==> config.mk <==
export PLATFORM = ihp-sg13g2
export DESIGN_NAME = uart_tx_framer
export DESIGN_NICKNAME = d
export VERILOG_FILES = /design/src/rtl/uart_pkg.sv /design/src/rtl/uart_baud_gen.sv /design/src/rtl/uart_tx_framer.sv
export SDC_FILE = /design/constraint.sdc
export NUM_CORES = 1
export LEC_CHECK = 0
export BUFFER_PORTS_ARGS = -buffer_cell sg13g2_buf_2
export CAP_MARGIN = 20
export CORE_ASPECT_RATIO = 1.1
export CORE_MARGIN = 20
export CORE_UTILIZATION = 45
export DETAILED_ROUTE_END_ITERATION = 10
export PLACE_DENSITY = 0.66
export SLEW_MARGIN = 5
export SYNTH_ARGS = -nofsm -noshare
export SYNTH_HDL_FRONTEND = slang
export SYNTH_HIERARCHICAL = 1
export SYNTH_SLANG_ARGS = --single-unit
==> constraint.sdc <==
create_clock -name clk -period 1.72 [get_ports clk]
set_input_delay 0.086 -clock clk [delete_from_list [all_inputs] [get_ports clk]]
set_output_delay 0.086 -clock clk [all_outputs]
set_load 0.01 [all_outputs]
==> src/rtl/uart_pkg.sv <==
// ---------------------------------------------------------------------------
// uart_pkg
//
// Shared definitions for the UART transmit and receive paths.
//
// Contents:
//   parity_mode_t   - decoded parity selection (none / odd / even / mark)
//   tx_state_t      - transmit framer states
//   DATA_BITS_MIN   - shortest supported data field (encoding 0)
//   DATA_BITS_MAX   - longest supported data field (encoding 3 and above)
//   last_bit_index  - maps the data_bits encoding to the index of the final
//                     data bit, clamping oversize encodings to 8 bits
//   calc_parity     - parity bit for the active data bits of a byte
// ---------------------------------------------------------------------------
package uart_pkg;

  localparam int DATA_BITS_MIN = 5;
  localparam int DATA_BITS_MAX = 8;

  typedef enum logic [1:0] {
    PARITY_NONE = 2'b00,
    PARITY_ODD  = 2'b01,
    PARITY_EVEN = 2'b10,
    PARITY_MARK = 2'b11
  } parity_mode_t;

  typedef enum logic [2:0] {
    IDLE   = 3'd0,
    START  = 3'd1,
    DATA   = 3'd2,
    PARITY = 3'd3,
    STOP1  = 3'd4,
    STOP2  = 3'd5
  } tx_state_t;

  // Index of the last data bit sent (N-1). Encodings 0..3 give 5..8 bits;
  // anything larger is treated as 8 bits rather than wrapping around.
  function automatic logic [2:0] last_bit_index(input logic [2:0] data_bits);
    logic [2:0] idx;
    if (data_bits > 3'd3) begin
      idx = 3'(DATA_BITS_MAX - 1);
    end else begin
      idx = 3'(DATA_BITS_MIN - 1) + data_bits;
    end
    return idx;
  endfunction

  // Parity covers only the bits that actually go on the line, so the unused
  // upper bits of a short word are masked off before reduction.
  function automatic logic calc_parity(input logic [7:0]   data,
                                       input logic [2:0]   last_idx,
                                       input parity_mode_t mode);
    logic [7:0] mask;
    logic       x;
    logic       result;
    mask = 8'hFF >> (3'd7 - last_idx);
    x    = ^(data & mask);
    case (mode)
      PARITY_ODD:  result = ~x;
      PARITY_EVEN: result = x;
      PARITY_MARK: result = 1'b1;
      default:     result = 1'b0;
    endcase
    return result;
  endfunction

endpackage

==> src/rtl/uart_baud_gen.sv <==
// ---------------------------------------------------------------------------
// uart_baud_gen
//
// Reload down-counter that times one UART bit. The count runs from the
// divisor down to zero; tick is high while the count is zero, and the edge
// that sees tick reloads the divisor. Each bit therefore spans divisor+1
// clocks. A load pulse restarts the count immediately from the divisor.
//
// Ports:
//   clk      - system clock
//   reset    - asynchronous active-high reset
//   load     - restart the bit period from divisor
//   divisor  - bit period minus one, in clocks
//   tick     - high during the last clock of a bit period
// ---------------------------------------------------------------------------
module uart_baud_gen (
  input  logic        clk,
  input  logic        reset,
  input  logic        load,
  input  logic [15:0] divisor,
  output logic        tick
);

  logic [15:0] count_q;
  logic [15:0] count_d;

  // Reload on an explicit load or when the period expires, else count down.
  always_comb begin
    count_d = count_q;
    if (load || (count_q == 16'd0)) begin
      count_d = divisor;
    end else begin
      count_d = count_q - 16'd1;
    end
  end

  always_ff @(posedge clk or posedge reset) begin
    if (reset) begin
      count_q <= 16'd0;
    end else begin
      count_q <= count_d;
    end
  end

  assign tick = (count_q == 16'd0);

endmodule

==> src/rtl/uart_tx_framer.sv <==
// ---------------------------------------------------------------------------
// uart_tx_framer
//
// Serial transmit stage. Accepts bytes over a valid/ready handshake and
// sends each as one asynchronous frame: start bit, 5-8 data bits LSB first,
// optional parity bit, then one or two stop bits. The whole configuration
// is captured when a byte is accepted, so register writes during a frame
// only affect the following frame.
//
// Parameters:
//   CLOCK_FREQ     - system clock in Hz (informational; timing comes from
//                    baud_divisor)
//
// Ports:
//   clk            - system clock
//   reset          - asynchronous active-high reset
//   baud_divisor   - each bit lasts baud_divisor+1 clocks
//   data_bits      - 0..3 selects 5..8 data bits, larger values mean 8
//   parity_mode    - 00 none, 01 odd, 10 even, 11 mark
//   two_stop_bits  - 1 sends two stop bits
//   tx_enable      - allows new bytes to be accepted
//   config_valid   - allows new bytes to be accepted
//   s_data         - byte to transmit
//   s_valid        - s_data is valid
//   s_ready        - framer can accept a byte this cycle
//   tx             - registered serial line, idles high
//   busy           - a frame is in progress
//   frame_done     - one-cycle pulse after the final stop bit
// ---------------------------------------------------------------------------
module uart_tx_framer
  import uart_pkg::*;
#(
  parameter int CLOCK_FREQ = 100_000_000
) (
  input  logic        clk,
  input  logic        reset,
  input  logic [15:0] baud_divisor,
  input  logic [2:0]  data_bits,
  input  logic [1:0]  parity_mode,
  input  logic        two_stop_bits,
  input  logic        tx_enable,
  input  logic        config_valid,
  input  logic [7:0]  s_data,
  input  logic        s_valid,
  output logic        s_ready,
  output logic        tx,
  output logic        busy,
  output logic        frame_done
);

  tx_state_t    state_q,       state_d;
  logic [7:0]   shift_q,       shift_d;
  logic [2:0]   bit_idx_q,     bit_idx_d;
  logic [2:0]   last_idx_q,    last_idx_d;
  parity_mode_t parity_mode_q, parity_mode_d;
  logic         parity_bit_q,  parity_bit_d;
  logic         two_stop_q,    two_stop_d;
  logic [15:0]  divisor_q,     divisor_d;
  logic         tx_q,          tx_d;
  logic         busy_q,        busy_d;
  logic         frame_done_q,  frame_done_d;

  logic         accept;
  logic         baud_load;
  logic         baud_tick;
  logic [15:0]  baud_div_sel;
  logic [2:0]   new_last_idx;

  // Ready is held low during reset so nothing is accepted on release.
  assign s_ready = (state_q == IDLE) && tx_enable && config_valid && !reset;
  assign accept  = s_valid && s_ready;

  assign new_last_idx = last_bit_index(data_bits);

  // The accepting edge must load the incoming divisor, since the captured
  // copy is not yet valid; afterwards the captured copy drives reloads.
  assign baud_div_sel = accept ? baud_divisor : divisor_q;

  uart_baud_gen u_baud_gen (
    .clk     (clk),
    .reset   (reset),
    .load    (baud_load),
    .divisor (baud_div_sel),
    .tick    (baud_tick)
  );

  // Next-state logic. Outside IDLE every transition waits for the baud tick
  // that ends the current bit. The line value is computed from the state
  // being entered so that tx is a clean flop output aligned with the state.
  always_comb begin
    state_d       = state_q;
    shift_d       = shift_q;
    bit_idx_d     = bit_idx_q;
    last_idx_d    = last_idx_q;
    parity_mode_d = parity_mode_q;
    parity_bit_d  = parity_bit_q;
    two_stop_d    = two_stop_q;
    divisor_d     = divisor_q;
    frame_done_d  = 1'b0;
    baud_load     = 1'b0;

    case (state_q)
      IDLE: begin
        if (accept) begin
          state_d       = START;
          shift_d       = s_data;
          bit_idx_d     = 3'd0;
          last_idx_d    = new_last_idx;
          parity_mode_d = parity_mode_t'(parity_mode);
          parity_bit_d  = calc_parity(s_data, new_last_idx,
                                      parity_mode_t'(parity_mode));
          two_stop_d    = two_stop_bits;
          divisor_d     = baud_divisor;
          baud_load     = 1'b1;
        end
      end
      START: begin
        if (baud_tick) begin
          state_d   = DATA;
          bit_idx_d = 3'd0;
        end
      end
      DATA: begin
        if (baud_tick) begin
          if (bit_idx_q == last_idx_q) begin
            state_d = (parity_mode_q != PARITY_NONE) ? PARITY : STOP1;
          end else begin
            bit_idx_d = bit_idx_q + 3'd1;
            shift_d   = {1'b0, shift_q[7:1]};
          end
        end
      end
      PARITY: begin
        if (baud_tick) begin
          state_d = STOP1;
        end
      end
      STOP1: begin
        if (baud_tick) begin
          if (two_stop_q) begin
            state_d = STOP2;
          end else begin
            state_d      = IDLE;
            frame_done_d = 1'b1;
          end
        end
      end
      STOP2: begin
        if (baud_tick) begin
          state_d      = IDLE;
          frame_done_d = 1'b1;
        end
      end
      default: begin
        state_d = IDLE;
      end
    endcase

    case (state_d)
      START:   tx_d = 1'b0;
      DATA:    tx_d = shift_d[0];
      PARITY:  tx_d = parity_bit_d;
      default: tx_d = 1'b1;
    endcase

    busy_d = (state_d != IDLE);
  end

  // State and frame registers. Reset forces the line high at once and
  // discards any frame in flight without reporting completion.
  always_ff @(posedge clk or posedge reset) begin
    if (reset) begin
      state_q       <= IDLE;
      shift_q       <= 8'd0;
      bit_idx_q     <= 3'd0;
      last_idx_q    <= 3'd7;
      parity_mode_q <= PARITY_NONE;
      parity_bit_q  <= 1'b0;
      two_stop_q    <= 1'b0;
      divisor_q     <= 16'd0;
      tx_q          <= 1'b1;
      busy_q        <= 1'b0;
      frame_done_q  <= 1'b0;
    end else begin
      state_q       <= state_d;
      shift_q       <= shift_d;
      bit_idx_q     <= bit_idx_d;
      last_idx_q    <= last_idx_d;
      parity_mode_q <= parity_mode_d;
      parity_bit_q  <= parity_bit_d;
      two_stop_q    <= two_stop_d;
      divisor_q     <= divisor_d;
      tx_q          <= tx_d;
      busy_q        <= busy_d;
      frame_done_q  <= frame_done_d;
    end
  end

  assign tx         = tx_q;
  assign busy       = busy_q;
  assign frame_done = frame_done_q;

endmodule

Word-level counts from Yosys, hierarchy flattened
Index checks and enable logic that the tools add are counted. W data, S select, Z words.

Magnitude comparators: 1. Shift operators: 1. Mux-type cells: 32. Add/sub/neg operators: 4. Equal/unequal tests: 16. Bitwise logic cells: 2. Reductions and logical operators: 16.

Operators with widths (count): $mux W3 (14); $mux W16 (2); $mux W8 (3); $pmux W3 S6 (1); $logic_not A16 Y1 (1); $pmux W8 S2 (1); $sub A16 B1 Y16 const B (1); $eq A3 B2 Y1 const B (4); $pmux W3 S3 (1); $and A8 B8 Y8 (1); $ne A2 B2 Y1 const B (4); $reduce_xor A8 Y1 (1); $shr A8 B3 Y8 const A (1); $mux W1 (7); $eq A3 B1 Y1 const B (2); $eq A3 B3 Y1 const B (2); $pmux W1 S3 (2); $reduce_bool A3 Y1 (2); $reduce_and A5 Y1 (1); $eq A2 B2 Y1 const B (2); $logic_and A1 B1 Y1 (4); $reduce_and A4 Y1 (1); $reduce_bool A2 Y1 (2); $add A3 B1 Y3 const B (1); 11 further kinds (11).

Bits of input ports: 35. Output and inout bits: 4. Register bits after elaboration: 56. Word-level logic and storage cells: 85.

Depth between registers and ports, before layout
Gate-level depths: netlist of run 1.

Depth in word-level cells: 11. Depth in mapped cells: 12. Depth with buffers taken out: 9.

Hierarchy
The synthesis of run 1 kept the hierarchy.

Modules (own cells, without submodules): uart_tx_framer (seq. area each 1910.6 µm², area an instance 3809.9 µm², instances 1, cells each 201); uart_baud_gen (seq. area each 783.8 µm², area an instance 1540.4 µm², instances 1, cells each 90).

Least setup slack after synthesis of run 1
Ideal clock, no wire load.

Kind: register to register. From: reg u_baud_gen.count_q[10]. To: reg tx_q, in the netlist tx. Arrival: 1402 ps. Slack: 180 ps. Stages on the path, launching flop included: 9. Required time: 1582 ps. Library setup time: 138 ps. Clock period less this slack: 1540 ps. Cell sequence: dfrbpq_1 -> or4_1 -> nand3b_1 -> nor2_1 -> nand2b_1 -> nor3_2 -> nand3b_1 -> a21oi_1 -> a221oi_1.

Longest elaborated chain between the ends: 5. Elaborated cells between the ends (all ways): 13.

RTL lines: start, declared (RTL line uart_baud_gen.sv:24) `logic [15:0] count_q;`; start signal, assigned (RTL line uart_baud_gen.sv:41) `count_q <= count_d;`; $logic_not A16 Y1 * (RTL line uart_baud_gen.sv:45) `assign tick = (count_q == 16'd0);`; net baud_tick (RTL line uart_tx_framer.sv:65) `logic baud_tick;`; $mux W3, on equally long branches; $pmux W3 S6 (RTL line uart_tx_framer.sv:102) `case (state_q)`; $eq A3 B2 Y1 or $eq A3 B1 Y1 (tied branches) (RTL line uart_tx_framer.sv:159) `case (state_d)`; $pmux W1 S3 * (RTL line uart_tx_framer.sv:159); end signal, assigned (RTL line uart_tx_framer.sv:193) `tx_q <= tx_d;`; end, declared (RTL line uart_tx_framer.sv:59) `logic tx_q, tx_d;`.

The timed path passes the listed nets; every way through them passes the cells marked *. The select of a mux whose other input is x is not followed. A chain may end at the register's enable or synchronous reset.

Worst setup path after layout of run 1
From: reg u_baud_gen.count_q[10]. To: reg bit_idx_q[2].

Longest elaborated chain between the ends: 3. Elaborated cells between the ends (all ways): 4.

RTL lines: $logic_not A16 Y1 * (RTL line uart_baud_gen.sv:45); net baud_tick (RTL line uart_tx_framer.sv:65); $ne A2 B2 Y1 (no source line); $reduce_and A5 Y1 (no source line) *; end signal, assigned (RTL line uart_tx_framer.sv:187) `bit_idx_q <= bit_idx_d;`; end, declared (RTL line uart_tx_framer.sv:53) `logic [2:0] bit_idx_q, bit_idx_d;`.

The timed path passes the listed nets; every way through them passes the cells marked *.

==> metrics.cfg, run 1 <==
[sta]
min_period_ps = 1570
period_share = 0.912
drv_fanout = 0
max_freq_mhz = 638
rsz0062_at_grt = false
final_hold_viol_count = 0
worst_margin_slew_ps = 422
fin_tns_setup_ps = 0
final-setup-viol-count = 0
slew_headroom = 0.832
timing_max_transition_violations_final = 0
skew_ps = 6.35

[critical_path]
endpoint_kind = register
crit_type = reg -> reg
timing.critical_path.buf_inv = 2
crit_path_frequent_cell = sg13g2_nor2_1
cell_by_cell_trace_of_the_critical_path = or4_1 -> nand3b_1 -> nor2_2 -> buf_1 -> inv_1 -> nor2_1 -> nand3_1 -> a21oi_1 -> xnor2_1 -> nor2_1
worst-endpoint-required_ps = 1840
timing.critical_path.slowest_cell_delay_ps = 240
critical-path-slowest-cell = sg13g2_or4_1
worst-path-max-fanout = 5
critPathArrivalTime_ps = 1690
critical_path.startpoint_type = register
launching_point_of_the_worst_reg2reg_path = u_baud_gen/count_q[10]
worst-r2r-cell-count = 10
setup.worst_path.start = u_baud_gen/count_q[10]
critical-path-top-delay-family = simple AND/OR/NAND/NOR gates
cp_num_cells = 10

[placed_design]
placedCellCount = 353
gpl.final_weighted_congestion = 0.514
buffer_ports.inserted = 38
dpl_cell_area_um2 = 5750
hpwl_um = 6770

[cells_and_area]
num-nets-final = 399
synthToLayoutAreaGrowth_pct = 10.2
fillers = 642
stdcell_count = 363
layout.core_utilization = 0.519
drive_above_1_share = 0.171
finish.instance_area_um2 = 5900
antennaDiodeCount = 0

[power]
sw_frac_of_total = 0.216
irDropWorstVdd_mv = 5.53
combinationalPowerShare = 0.216
proportion_of_power_drawn_by_flip_flops_and_latches = 0.673
internal_power_mw = 3.23
net-switching-power_uw = 888
fraction_of_power_consumed_by_the_clock_network = 0.111
p_leak_nw = 372
p_total_mw = 4.12
pwr_density_cell_nw_per_um2 = 698

[drt]
detailedRoute.firstPassIterationCount = 4
drc_errors = 0
detail_route.vias_per_cell = 6.04
avgRoutedWirePerCell_um = 23.5
route.metal4.wl_um = 160
wl_um = 8530
metal3RoutedLength_um = 3400
metal2Wirelength_um = 4970
postRouteAntennaNets = 0
via_count = 2191
detailedRoute.firstIterationViolations = 127

[min_path]
hold_path_depth = 3
min_from = two_stop_bits
holdCritPathClass = in -> reg

[floorplan]
std_cell_rows = 29
num_io_pins = 39
nWellTaps = 0
die_x_um = 144
die_y_um = 154
floorplan.core_area_um2 = 11400
die-area_um2 = 22200
initial_utilization = 0.471

[yosys]
synth_cells = 291
synth_flop_cell = sg13g2_dfrbpq_1
synth_most_common_cell = sg13g2_dfrbpq_1
synthTopCellsByCount = sg13g2_dfrbpq_1, sg13g2_nand2_1, sg13g2_mux2_1, sg13g2_o21ai_1
synth_top_area_frac = 0.504
synth.distinct_cells = 33
ys_seq_area_frac = 0.504
ys_ff_latch = 55
synth-compound-area-share = 0.115
synth_comb_area_leader = simple AND/OR/NAND/NOR gates
synthesis.nets = 326
netlist_top_cells_area = sg13g2_dfrbpq_1, sg13g2_mux2_1, sg13g2_nand2_1
postSynthAreaPerCell_um2 = 18.4
synth_simple_gate_area_frac = 0.171
post_synth_instance_area_um2 = 5350
synthMuxAreaShare = 0.109
yosys.area_share.xor_xnor = 0.0434
synth.yosys.warnings = 4
synth_largest_area_cell = sg13g2_dfrbpq_1

[clock_tree]
ctsResizeCount = 0
ctsRootBufferMaster = sg13g2_buf_4
clkSlewWorstSetupHoldPaths_ps = 50
clockBufferDepth = 2
post-cts-setup-buffers = 0
clock-sinks = 55
cts.htree.levels = 3
insertion_delay_ps = 230
holdBufCountCts = 0
cts_made_buffers = 9
cts_tree = built

[global_route]
largest_net_degree_at_the_start_of_global_routing = 9
grt_use_total = 0.0547
gr-usage-metal3 = 0.0758
overflow = 0
grt_pass1_wl_um = 13600
global_route.usage.metal2 = 0.151
grt_antenna_before_repair = 0
gr-max-usage-layer = Metal2
first_global_vias = 2199
metal4_usage = 0

[run]
cap_viol_max_count = 0

[status]
status = completed

[power groups by stage]
stage / Clock (mW) / Combinational, mW / Sequential [mW]
2_1_floorplan: 0 / 0.743 / 2.73
3_3_place_gp: 0 / 0.874 / 2.78
3_5_place_dp: 0 / 0.885 / 2.79
4_1_cts: 0.473 / 0.888 / 2.77
5_1_grt: 0.513 / 0.990 / 2.82
6_report: 0.457 / 0.888 / 2.77
[per-stage QoR]
stage,worst slack [ps],hold slack (ps)
after floorplan,180,182
after global placement,171,261
after detailed placement,80.0,266
after CTS,56.6,15.9
after global routing,9.88,9.70
final,152,19.2
[worst register-to-register path, stage delays in order (launching register included)]
cell and delay [ps]:
sg13g2_dfrbpq_1 230, sg13g2_or4_1 250, sg13g2_nand3b_1 180, sg13g2_nor2_2 160, sg13g2_buf_1 110, sg13g2_inv_1 50
sg13g2_nor2_1 90, sg13g2_nand3_1 130, sg13g2_a21oi_1 120, sg13g2_xnor2_1 100, sg13g2_nor2_1 40
[per-layer routing]
layer	up-vias	share of wire
Metal2	944	0.58
Metal3	41	0.40
Metal4	0	0.019
Metal1	1206	-
Metal5	-	0
[area by class of cell]
class	instances	area, µm²	share of cell area
inverter	14	78.0	0.0132
sequential	55	2690	0.457
multi-input combinational	211	2350	0.399
clock inverter	1	5.44	0.000923
timing repair buffer	73	637	0.108
clock buffer	9	131	0.0222
[kinds of logic (layout without fill, tap and decap cells)]
group                     Yosys count  after routing
DFF                                55             55
buffers and inverters              25             97
AOI/OAI and AO/OA                  61             61
muxes                              32             32
and+or+nand+nor                   102            102
xor gates and xnor gates           16             16
[sequential cells by signal (all words and copies together) (netlist names)]
register            count
divisor_q              16
last_idx_q              2
parity_bit_q            1
u_baud_gen/count_q     16
shift_q                 8
bit_idx_q               3
state_q                 3
busy                    1
parity_mode_q           2
tx                      1
frame_done              1
two_stop_q              1
[path summary, 6_finish.rpt]
check | to | slack (ps)
setup / recovery | bit_idx_q[2] | 150
hold / removal | two_stop_q | 20
setup reg to reg | bit_idx_q[2] | 150
hold reg to reg | tx | 290
max in group asynchronous | bit_idx_q[1] | 1010
min in group asynchronous | u_baud_gen/count_q[3] | 150
[layout by cell type (no fill, tap or decap), types with 3 or more instances in the layout]
cell type	n
sg13g2_nand3_1	11
sg13g2_mux2_1	32
sg13g2_buf_4	9
sg13g2_xnor2_1	8
sg13g2_or2_1	3
sg13g2_xor2_1	8
sg13g2_a22oi_1	10
sg13g2_buf_2	41
sg13g2_nor2b_1	5
sg13g2_a21oi_1	9
sg13g2_a221oi_1	3
sg13g2_buf_1	30
sg13g2_dfrbpq_1	55
sg13g2_nor3_1	6
sg13g2_inv_1	14
sg13g2_nand2_1	40
sg13g2_nand3b_1	4
sg13g2_nor2_1	12
sg13g2_o21ai_1	31
sg13g2_a21o_1	8
sg13g2_nand2b_1	4
(Power assumes the default switching activity.)
==> run 2: changes to the inputs <==
CORE_ASPECT_RATIO = unset   (was 1.1)
==> run 2 against run 1 <==
Die area barely moved. Total power barely moved. Sequential share of layout area rose by 0.20 points. First-iteration DRC count fell by 29%. Sequential cell count did not move. Clock power barely moved. Critical endpoint unchanged. Highest routed layer unchanged.
==> metrics.cfg, run 2 (synthesis gave the netlist of run 1 again) <==
[status]
status = completed

[floorplan]
die_y_um = 149  ; -3.4%
num_io_pins = 39  ; unchanged
initial_utilization = 0.466  ; -0.00476
nWellTaps = 0  ; unchanged
die-area_um2 = 22200  ; about the same
floorplan.core_area_um2 = 11500  ; +1.0%
std_cell_rows = 28  ; -3.4%
die_x_um = 149  ; +3.5%

[drt]
route.metal4.wl_um = 133  ; -17%
metal2Wirelength_um = 4900  ; -1.5%
drc_errors = 0  ; unchanged
wl_um = 8540  ; +0.13%
detailedRoute.firstPassIterationCount = 4  ; unchanged
detail_route.vias_per_cell = 6.09  ; +0.96%
metal3RoutedLength_um = 3520  ; +3.4%
avgRoutedWirePerCell_um = 23.5  ; +0.13%
postRouteAntennaNets = 0  ; unchanged
via_count = 2212  ; +0.96%
detailedRoute.firstIterationViolations = 90  ; -29%

[cells_and_area]
layout_common_cells = sg13g2_dfrbpq_1, sg13g2_buf_2, sg13g2_nand2_1
biggestRegsByFlops = divisor_q: 16 flops, u_baud_gen/count_q: 16 flops, shift_q: 8 flops
mostFrequentLayoutCell = sg13g2_dfrbpq_1
num-nets-final = 399  ; unchanged
drive_above_1_share = 0.168  ; -0.00275
synthToLayoutAreaGrowth_pct = 9.73
layout.core_utilization = 0.511  ; -0.00746
fillers = 665  ; +3.6%
final-seq-area_um2 = 2690  ; unchanged
area_occupied_by_multi_input_gates_um2 = 2350  ; unchanged
antennaDiodeCount = 0  ; unchanged

[critical_path]
critical_path.reg2reg.endpoint = bit_idx_q[2]
critical-path-slowest-cell = sg13g2_or4_1
timing.critical_path.slowest_cell_delay_ps = 250  ; about the same
worst-r2r-cell-count = 10  ; unchanged
worst-endpoint-required_ps = 1840  ; about the same
worst-path-max-fanout = 5  ; unchanged
endpoint_kind = register
critical_path.startpoint_type = register
setup.worst_path.start = u_baud_gen/count_q[10]
critPathArrivalTime_ps = 1630  ; -60 ps
crit_path_frequent_cell = sg13g2_nor2_1
launching_point_of_the_worst_reg2reg_path = u_baud_gen/count_q[10]
cell_by_cell_trace_of_the_critical_path = or4_1 -> nand3b_1 -> nor2_2 -> buf_1 -> inv_1 -> nor2_1 -> nand3_1 -> a21oi_1 -> xnor2_1 -> nor2_1
crit_type = reg -> reg
reg2reg_slack_ps = 200  ; +50 ps

[global_route]
grt_use_total = 0.0543  ; -0.000398
grt_antenna_before_repair = 0  ; unchanged
largest_net_degree_at_the_start_of_global_routing = 9  ; unchanged
overflow = 0  ; unchanged
first_global_vias = 2287  ; +4.0%
grt_pass1_wl_um = 13600  ; -0.16%

[placed_design]
hpwl_um = 6840  ; +1.2%
gpl.final_weighted_congestion = 0.505  ; -1.7%
buffer_ports.inserted = 38  ; unchanged

[min_path]
holdCritPathClass = in -> reg
min_from = two_stop_bits
hold_end = two_stop_q
hold_path_depth = 3  ; unchanged

[clock_tree]
cts.htree.levels = 3  ; unchanged
cts_tree = built
clock-sinks = 55  ; unchanged
clkSlewWorstSetupHoldPaths_ps = 50  ; about the same
ctsRootBufferMaster = sg13g2_buf_4
clockBufferDepth = 2  ; unchanged
cts_made_buffers = 9  ; unchanged
holdBufCountCts = 0  ; unchanged
insertion_delay_ps = 230  ; about the same

[sta]
slew_headroom = 0.886  ; +0.0543
rsz0062_at_grt = false
timing_max_transition_violations_final = 0  ; unchanged
min_period_ps = 1520  ; -50.1 ps
max_freq_mhz = 659  ; +3.3%
final.hold.worst_slack_ps = 24.5  ; +5.26 ps
skew_ps = 5.11  ; -1.24 ps
period_share = 0.883  ; -0.0291
fin_tns_setup_ps = 0  ; unchanged
worst_margin_slew_ps = 286  ; -136 ps
drv_fanout = 0  ; unchanged
final-setup-viol-count = 0  ; unchanged
final_hold_viol_count = 0  ; unchanged

[power]
p_leak_nw = 377  ; +1.5%
irDropWorstVdd_mv = 3.90  ; -29%
pwr_density_cell_nw_per_um2 = 701  ; +0.37%

[run]
cap_viol_max_count = 0  ; unchanged

-- run 2: cell count changes in the layout (fill, tap and decap cells not counted) --
| cell | previous run | this run |
|---|---|---|
| sg13g2_buf_8 | 2 | 0 |
| sg13g2_buf_1 | 30 | 31 |
| sg13g2_buf_4 | 9 | 10 |
-- run 2: report_power, final --
group	total [mW]	switching, mW	internal (mW)
registers	2.77	0.239	2.53
logic	0.893	0.391	0.502
clock network	0.454	0.258	0.195
-- run 2: how the worst max path moves through the flow --
stage	end	cells past startpoint
global route	bit_idx_q[2]	10
floorplan	tx	8
global placement	bit_idx_q[1]	10
finish	bit_idx_q[2]	10
CTS	shift_q[1]	8
detailed placement	shift_q[1]	8
-- run 2: worst max-delay path: cells and delay by family (launching register included) --
family / cells / cell delay, ps
buffers and inverters: 2 / 150
AOI/OAI and AO/OA: 1 / 120
and+or+nand+nor: 6 / 800
DFF: 1 / 240
xor gates and xnor gates: 1 / 100
-- run 2: area by class of cell --
type                    instances  area share
clock buffers                   9      0.0222
clock inverters                 1    0.000927
inverters                      14      0.0133
multi-input cells             211       0.400
flip-flops and latches         55       0.459
repair buffers                 73       0.104
-- run 2: through the flow --
| step | power, mW | setup WS [ps] | cells | area (µm²) |
|---|---|---|---|---|
| global placement | 3.65 | 165 | 352 | 5720 |
| global route | 4.32 | 41.3 | 363 | 5870 |
| finish | 4.11 | 202 | 363 | 5870 |
| CTS | 4.14 | 67.4 | 362 | 5860 |
| detailed placement | 3.68 | 74.4 | 352 | 5720 |
| floorplan | 3.47 | 180 | 291 | 5350 |
-- run 2: timing repair --
action                     CTS  global route
gates resized for setup      0             2
setup endpoints to repair    0            11
setup buffers                0             1
-- run 2: per-layer routing --
layer / vias to the layer above / track usage / share of wire
Metal1: 1206 / - / -
Metal3: 30 / 0.0809 / 0.41
Metal5: - / 0 / 0
Metal4: 0 / 0 / 0.016
Metal2: 976 / 0.144 / 0.57
==> run 3: changes to the inputs <==
CELL_PAD_IN_SITES_DETAIL_PLACEMENT = 0   (was unset)
CELL_PAD_IN_SITES_GLOBAL_PLACEMENT = 2   (was unset)
CORE_UTILIZATION = 40   (was 45)
PLACE_DENSITY = unset   (was 0.66)
PLACE_DENSITY_LB_ADDON = 0.1   (was unset)
==> run 3 against run 2 <==
Clock power increased by 4%. Routed wire length increased by 2.4%. Total power decreased by 0.31%. Final cell count decreased by 1.4%. Critical path depth unchanged. Via count decreased by 3.7%. Global-route usage decreased by 0.33 points. Register-to-register slack got worse by 30 ps. Sequential share of layout area increased by 0.31 points. First-iteration DRC count increased by 2.2%. Non-clock buffer count decreased by 5. Combinational power decreased by 2%.
==> metrics.cfg, run 3 (synthesis gave the netlist of run 1 again) <==
[cells_and_area]
biggestRegsByFlops = divisor_q: 16 flops, u_baud_gen/count_q: 16 flops, shift_q: 8 flops
drive_above_1_share = 0.165  ; -0.00324
stdcell_count = 358  ; -1.4%
num-nets-final = 394  ; -1.3%
mostFrequentLayoutCell = sg13g2_dfrbpq_1
antennaDiodeCount = 0  ; unchanged
finish.instance_area_um2 = 5830  ; -0.68%
layout_common_cells = sg13g2_dfrbpq_1, sg13g2_buf_2, sg13g2_nand2_1
fillers = 781  ; +17%
synthToLayoutAreaGrowth_pct = 8.99
layout.core_utilization = 0.462  ; -0.0496

[critical_path]
crit_path_frequent_cell = sg13g2_nor2_1
endpoint_kind = register
launching_point_of_the_worst_reg2reg_path = u_baud_gen/count_q[10]
crit_type = reg -> reg
critical-path-slowest-cell = sg13g2_or4_1
critPathArrivalTime_ps = 1680  ; +50 ps
worst-path-max-fanout = 5  ; unchanged
cell_by_cell_trace_of_the_critical_path = or4_1 -> nand3b_1 -> nor2_2 -> buf_1 -> inv_1 -> nor2_1 -> nand3_1 -> a21oi_1 -> xnor2_1 -> nor2_1
timing.critical_path.slowest_cell_delay_ps = 250  ; about the same
critical_path.startpoint_type = register
reg2reg_slack_ps = 170  ; -30 ps
worst-endpoint-required_ps = 1850  ; about the same
setup.worst_path.start = u_baud_gen/count_q[10]

[sta]
worst_margin_slew_ps = 287  ; +1.70 ps
timing_max_transition_violations_final = 0  ; unchanged
finalWorstSetupSlack_ps = 174  ; -27.5 ps
drv_fanout = 0  ; unchanged
min_period_ps = 1550  ; +27.5 ps
final.hold.worst_slack_ps = 20.9  ; -3.55 ps
skew_ps = 5.99  ; +0.885 ps
final_hold_viol_count = 0  ; unchanged
slew_headroom = 0.885  ; about the same
period_share = 0.899  ; +0.0160
rsz0062_at_grt = false
fin_tns_setup_ps = 0  ; unchanged
final-setup-viol-count = 0  ; unchanged
max_freq_mhz = 647  ; -1.8%

[placed_design]
gpl.final_weighted_congestion = 0.501  ; -0.71%
place_worst_setup_slack_ps = 141  ; +66.7 ps
buffer_ports.inserted = 38  ; unchanged
dpl_cell_area_um2 = 5680  ; -0.76%
hpwl_um = 6700  ; -2.1%
placedCellCount = 347  ; -1.4%

[run]
cap_viol_max_count = 0  ; unchanged

[clock_tree]
clkSlewWorstSetupHoldPaths_ps = 50  ; about the same
cts.htree.levels = 3  ; unchanged
ctsRootBufferMaster = sg13g2_buf_4
cts_tree = built
cts_made_buffers = 9  ; unchanged
clockBufferDepth = 2  ; unchanged
clock-sinks = 55  ; unchanged
insertion_delay_ps = 240  ; about the same
post-cts-setup-buffers = 0  ; unchanged

[floorplan]
num_io_pins = 39  ; unchanged
nWellTaps = 0  ; unchanged
std_cell_rows = 29  ; +3.6%
die_x_um = 156  ; +4.4%
die_y_um = 156  ; +4.4%
initial_utilization = 0.424  ; -0.0423
die-area_um2 = 24200  ; +9.1%
floorplan.core_area_um2 = 12600  ; +10%

[power]
p_leak_nw = 446  ; +18%
irDropWorstVdd_mv = 7.71  ; +98%
p_total_mw = 4.10  ; -0.31%
pwr_density_cell_nw_per_um2 = 703  ; +0.38%

[drt]
avgRoutedWirePerCell_um = 24.4  ; +3.9%
detail_route.vias_per_cell = 5.95  ; -2.3%
postRouteAntennaNets = 0  ; unchanged
detailedRoute.firstPassIterationCount = 4  ; unchanged
wl_um = 8750  ; +2.4%
via_count = 2131  ; -3.7%
drc_errors = 0  ; unchanged
detailedRoute.firstIterationViolations = 92  ; +2.2%

[global_route]
first_global_vias = 2299  ; +0.52%
largest_net_degree_at_the_start_of_global_routing = 9  ; unchanged
grt_use_total = 0.0510  ; -0.00328
grt_antenna_before_repair = 0  ; unchanged
grt_pass1_wl_um = 13700  ; +1.1%
overflow = 0  ; unchanged

[status]
status = completed

[min_path]
min_from = parity_mode[0]
holdCritPathClass = in -> reg

## run 3: what timing repair did
action,in CTS,in global routing
hold endpoints to repair,1,0
hold buffers,1,0
resized for setup,0,1
setup endpoints to repair,0,2
## run 3: report_power, final
part / switching [mW] / total, mW / internal [mW]
Combinational: 0.379 / 0.876 / 0.497
Sequential: 0.227 / 2.75 / 2.53
Clock: 0.275 / 0.471 / 0.195
Total: 0.882 / 4.10 / 3.22
## run 3: worst max-delay path, delay by kind of cell, from the launching register on
family | cells | cell delay [ps]
flops | 1 | 230
xor+xnor | 1 | 100
simple gates | 6 | 790
buf+inv | 2 | 190
compound gates | 1 | 120
## run 3: per-layer routing
metal | global-route usage | routed length (µm)
Metal2 | 0.130 | 4970
Metal3 | 0.0803 | 3750
Metal4 | 0 | 34
Metal5 | 0 | 0
## run 3: layout make-up
type / count / area (µm²) / share of cell area
Multi-Input combinational cell: 211 / 2350 / 0.402
Clock buffer: 9 / 131 / 0.0224
Timing Repair Buffer: 68 / 577 / 0.0989
Clock inverter: 1 / 5.44 / 0.000933
Inverter: 14 / 78.0 / 0.0134
Sequential cell: 55 / 2690 / 0.462
## run 3: worst paths after layout
check	endpoint	depth (start not counted)
max	bit_idx_q[2]	10
min reg2reg	tx	1
max reg2reg	bit_idx_q[2]	10
min in group asynchronous	tx	2
min	parity_mode_q[0]	3
max in group asynchronous	divisor_q[14]	4
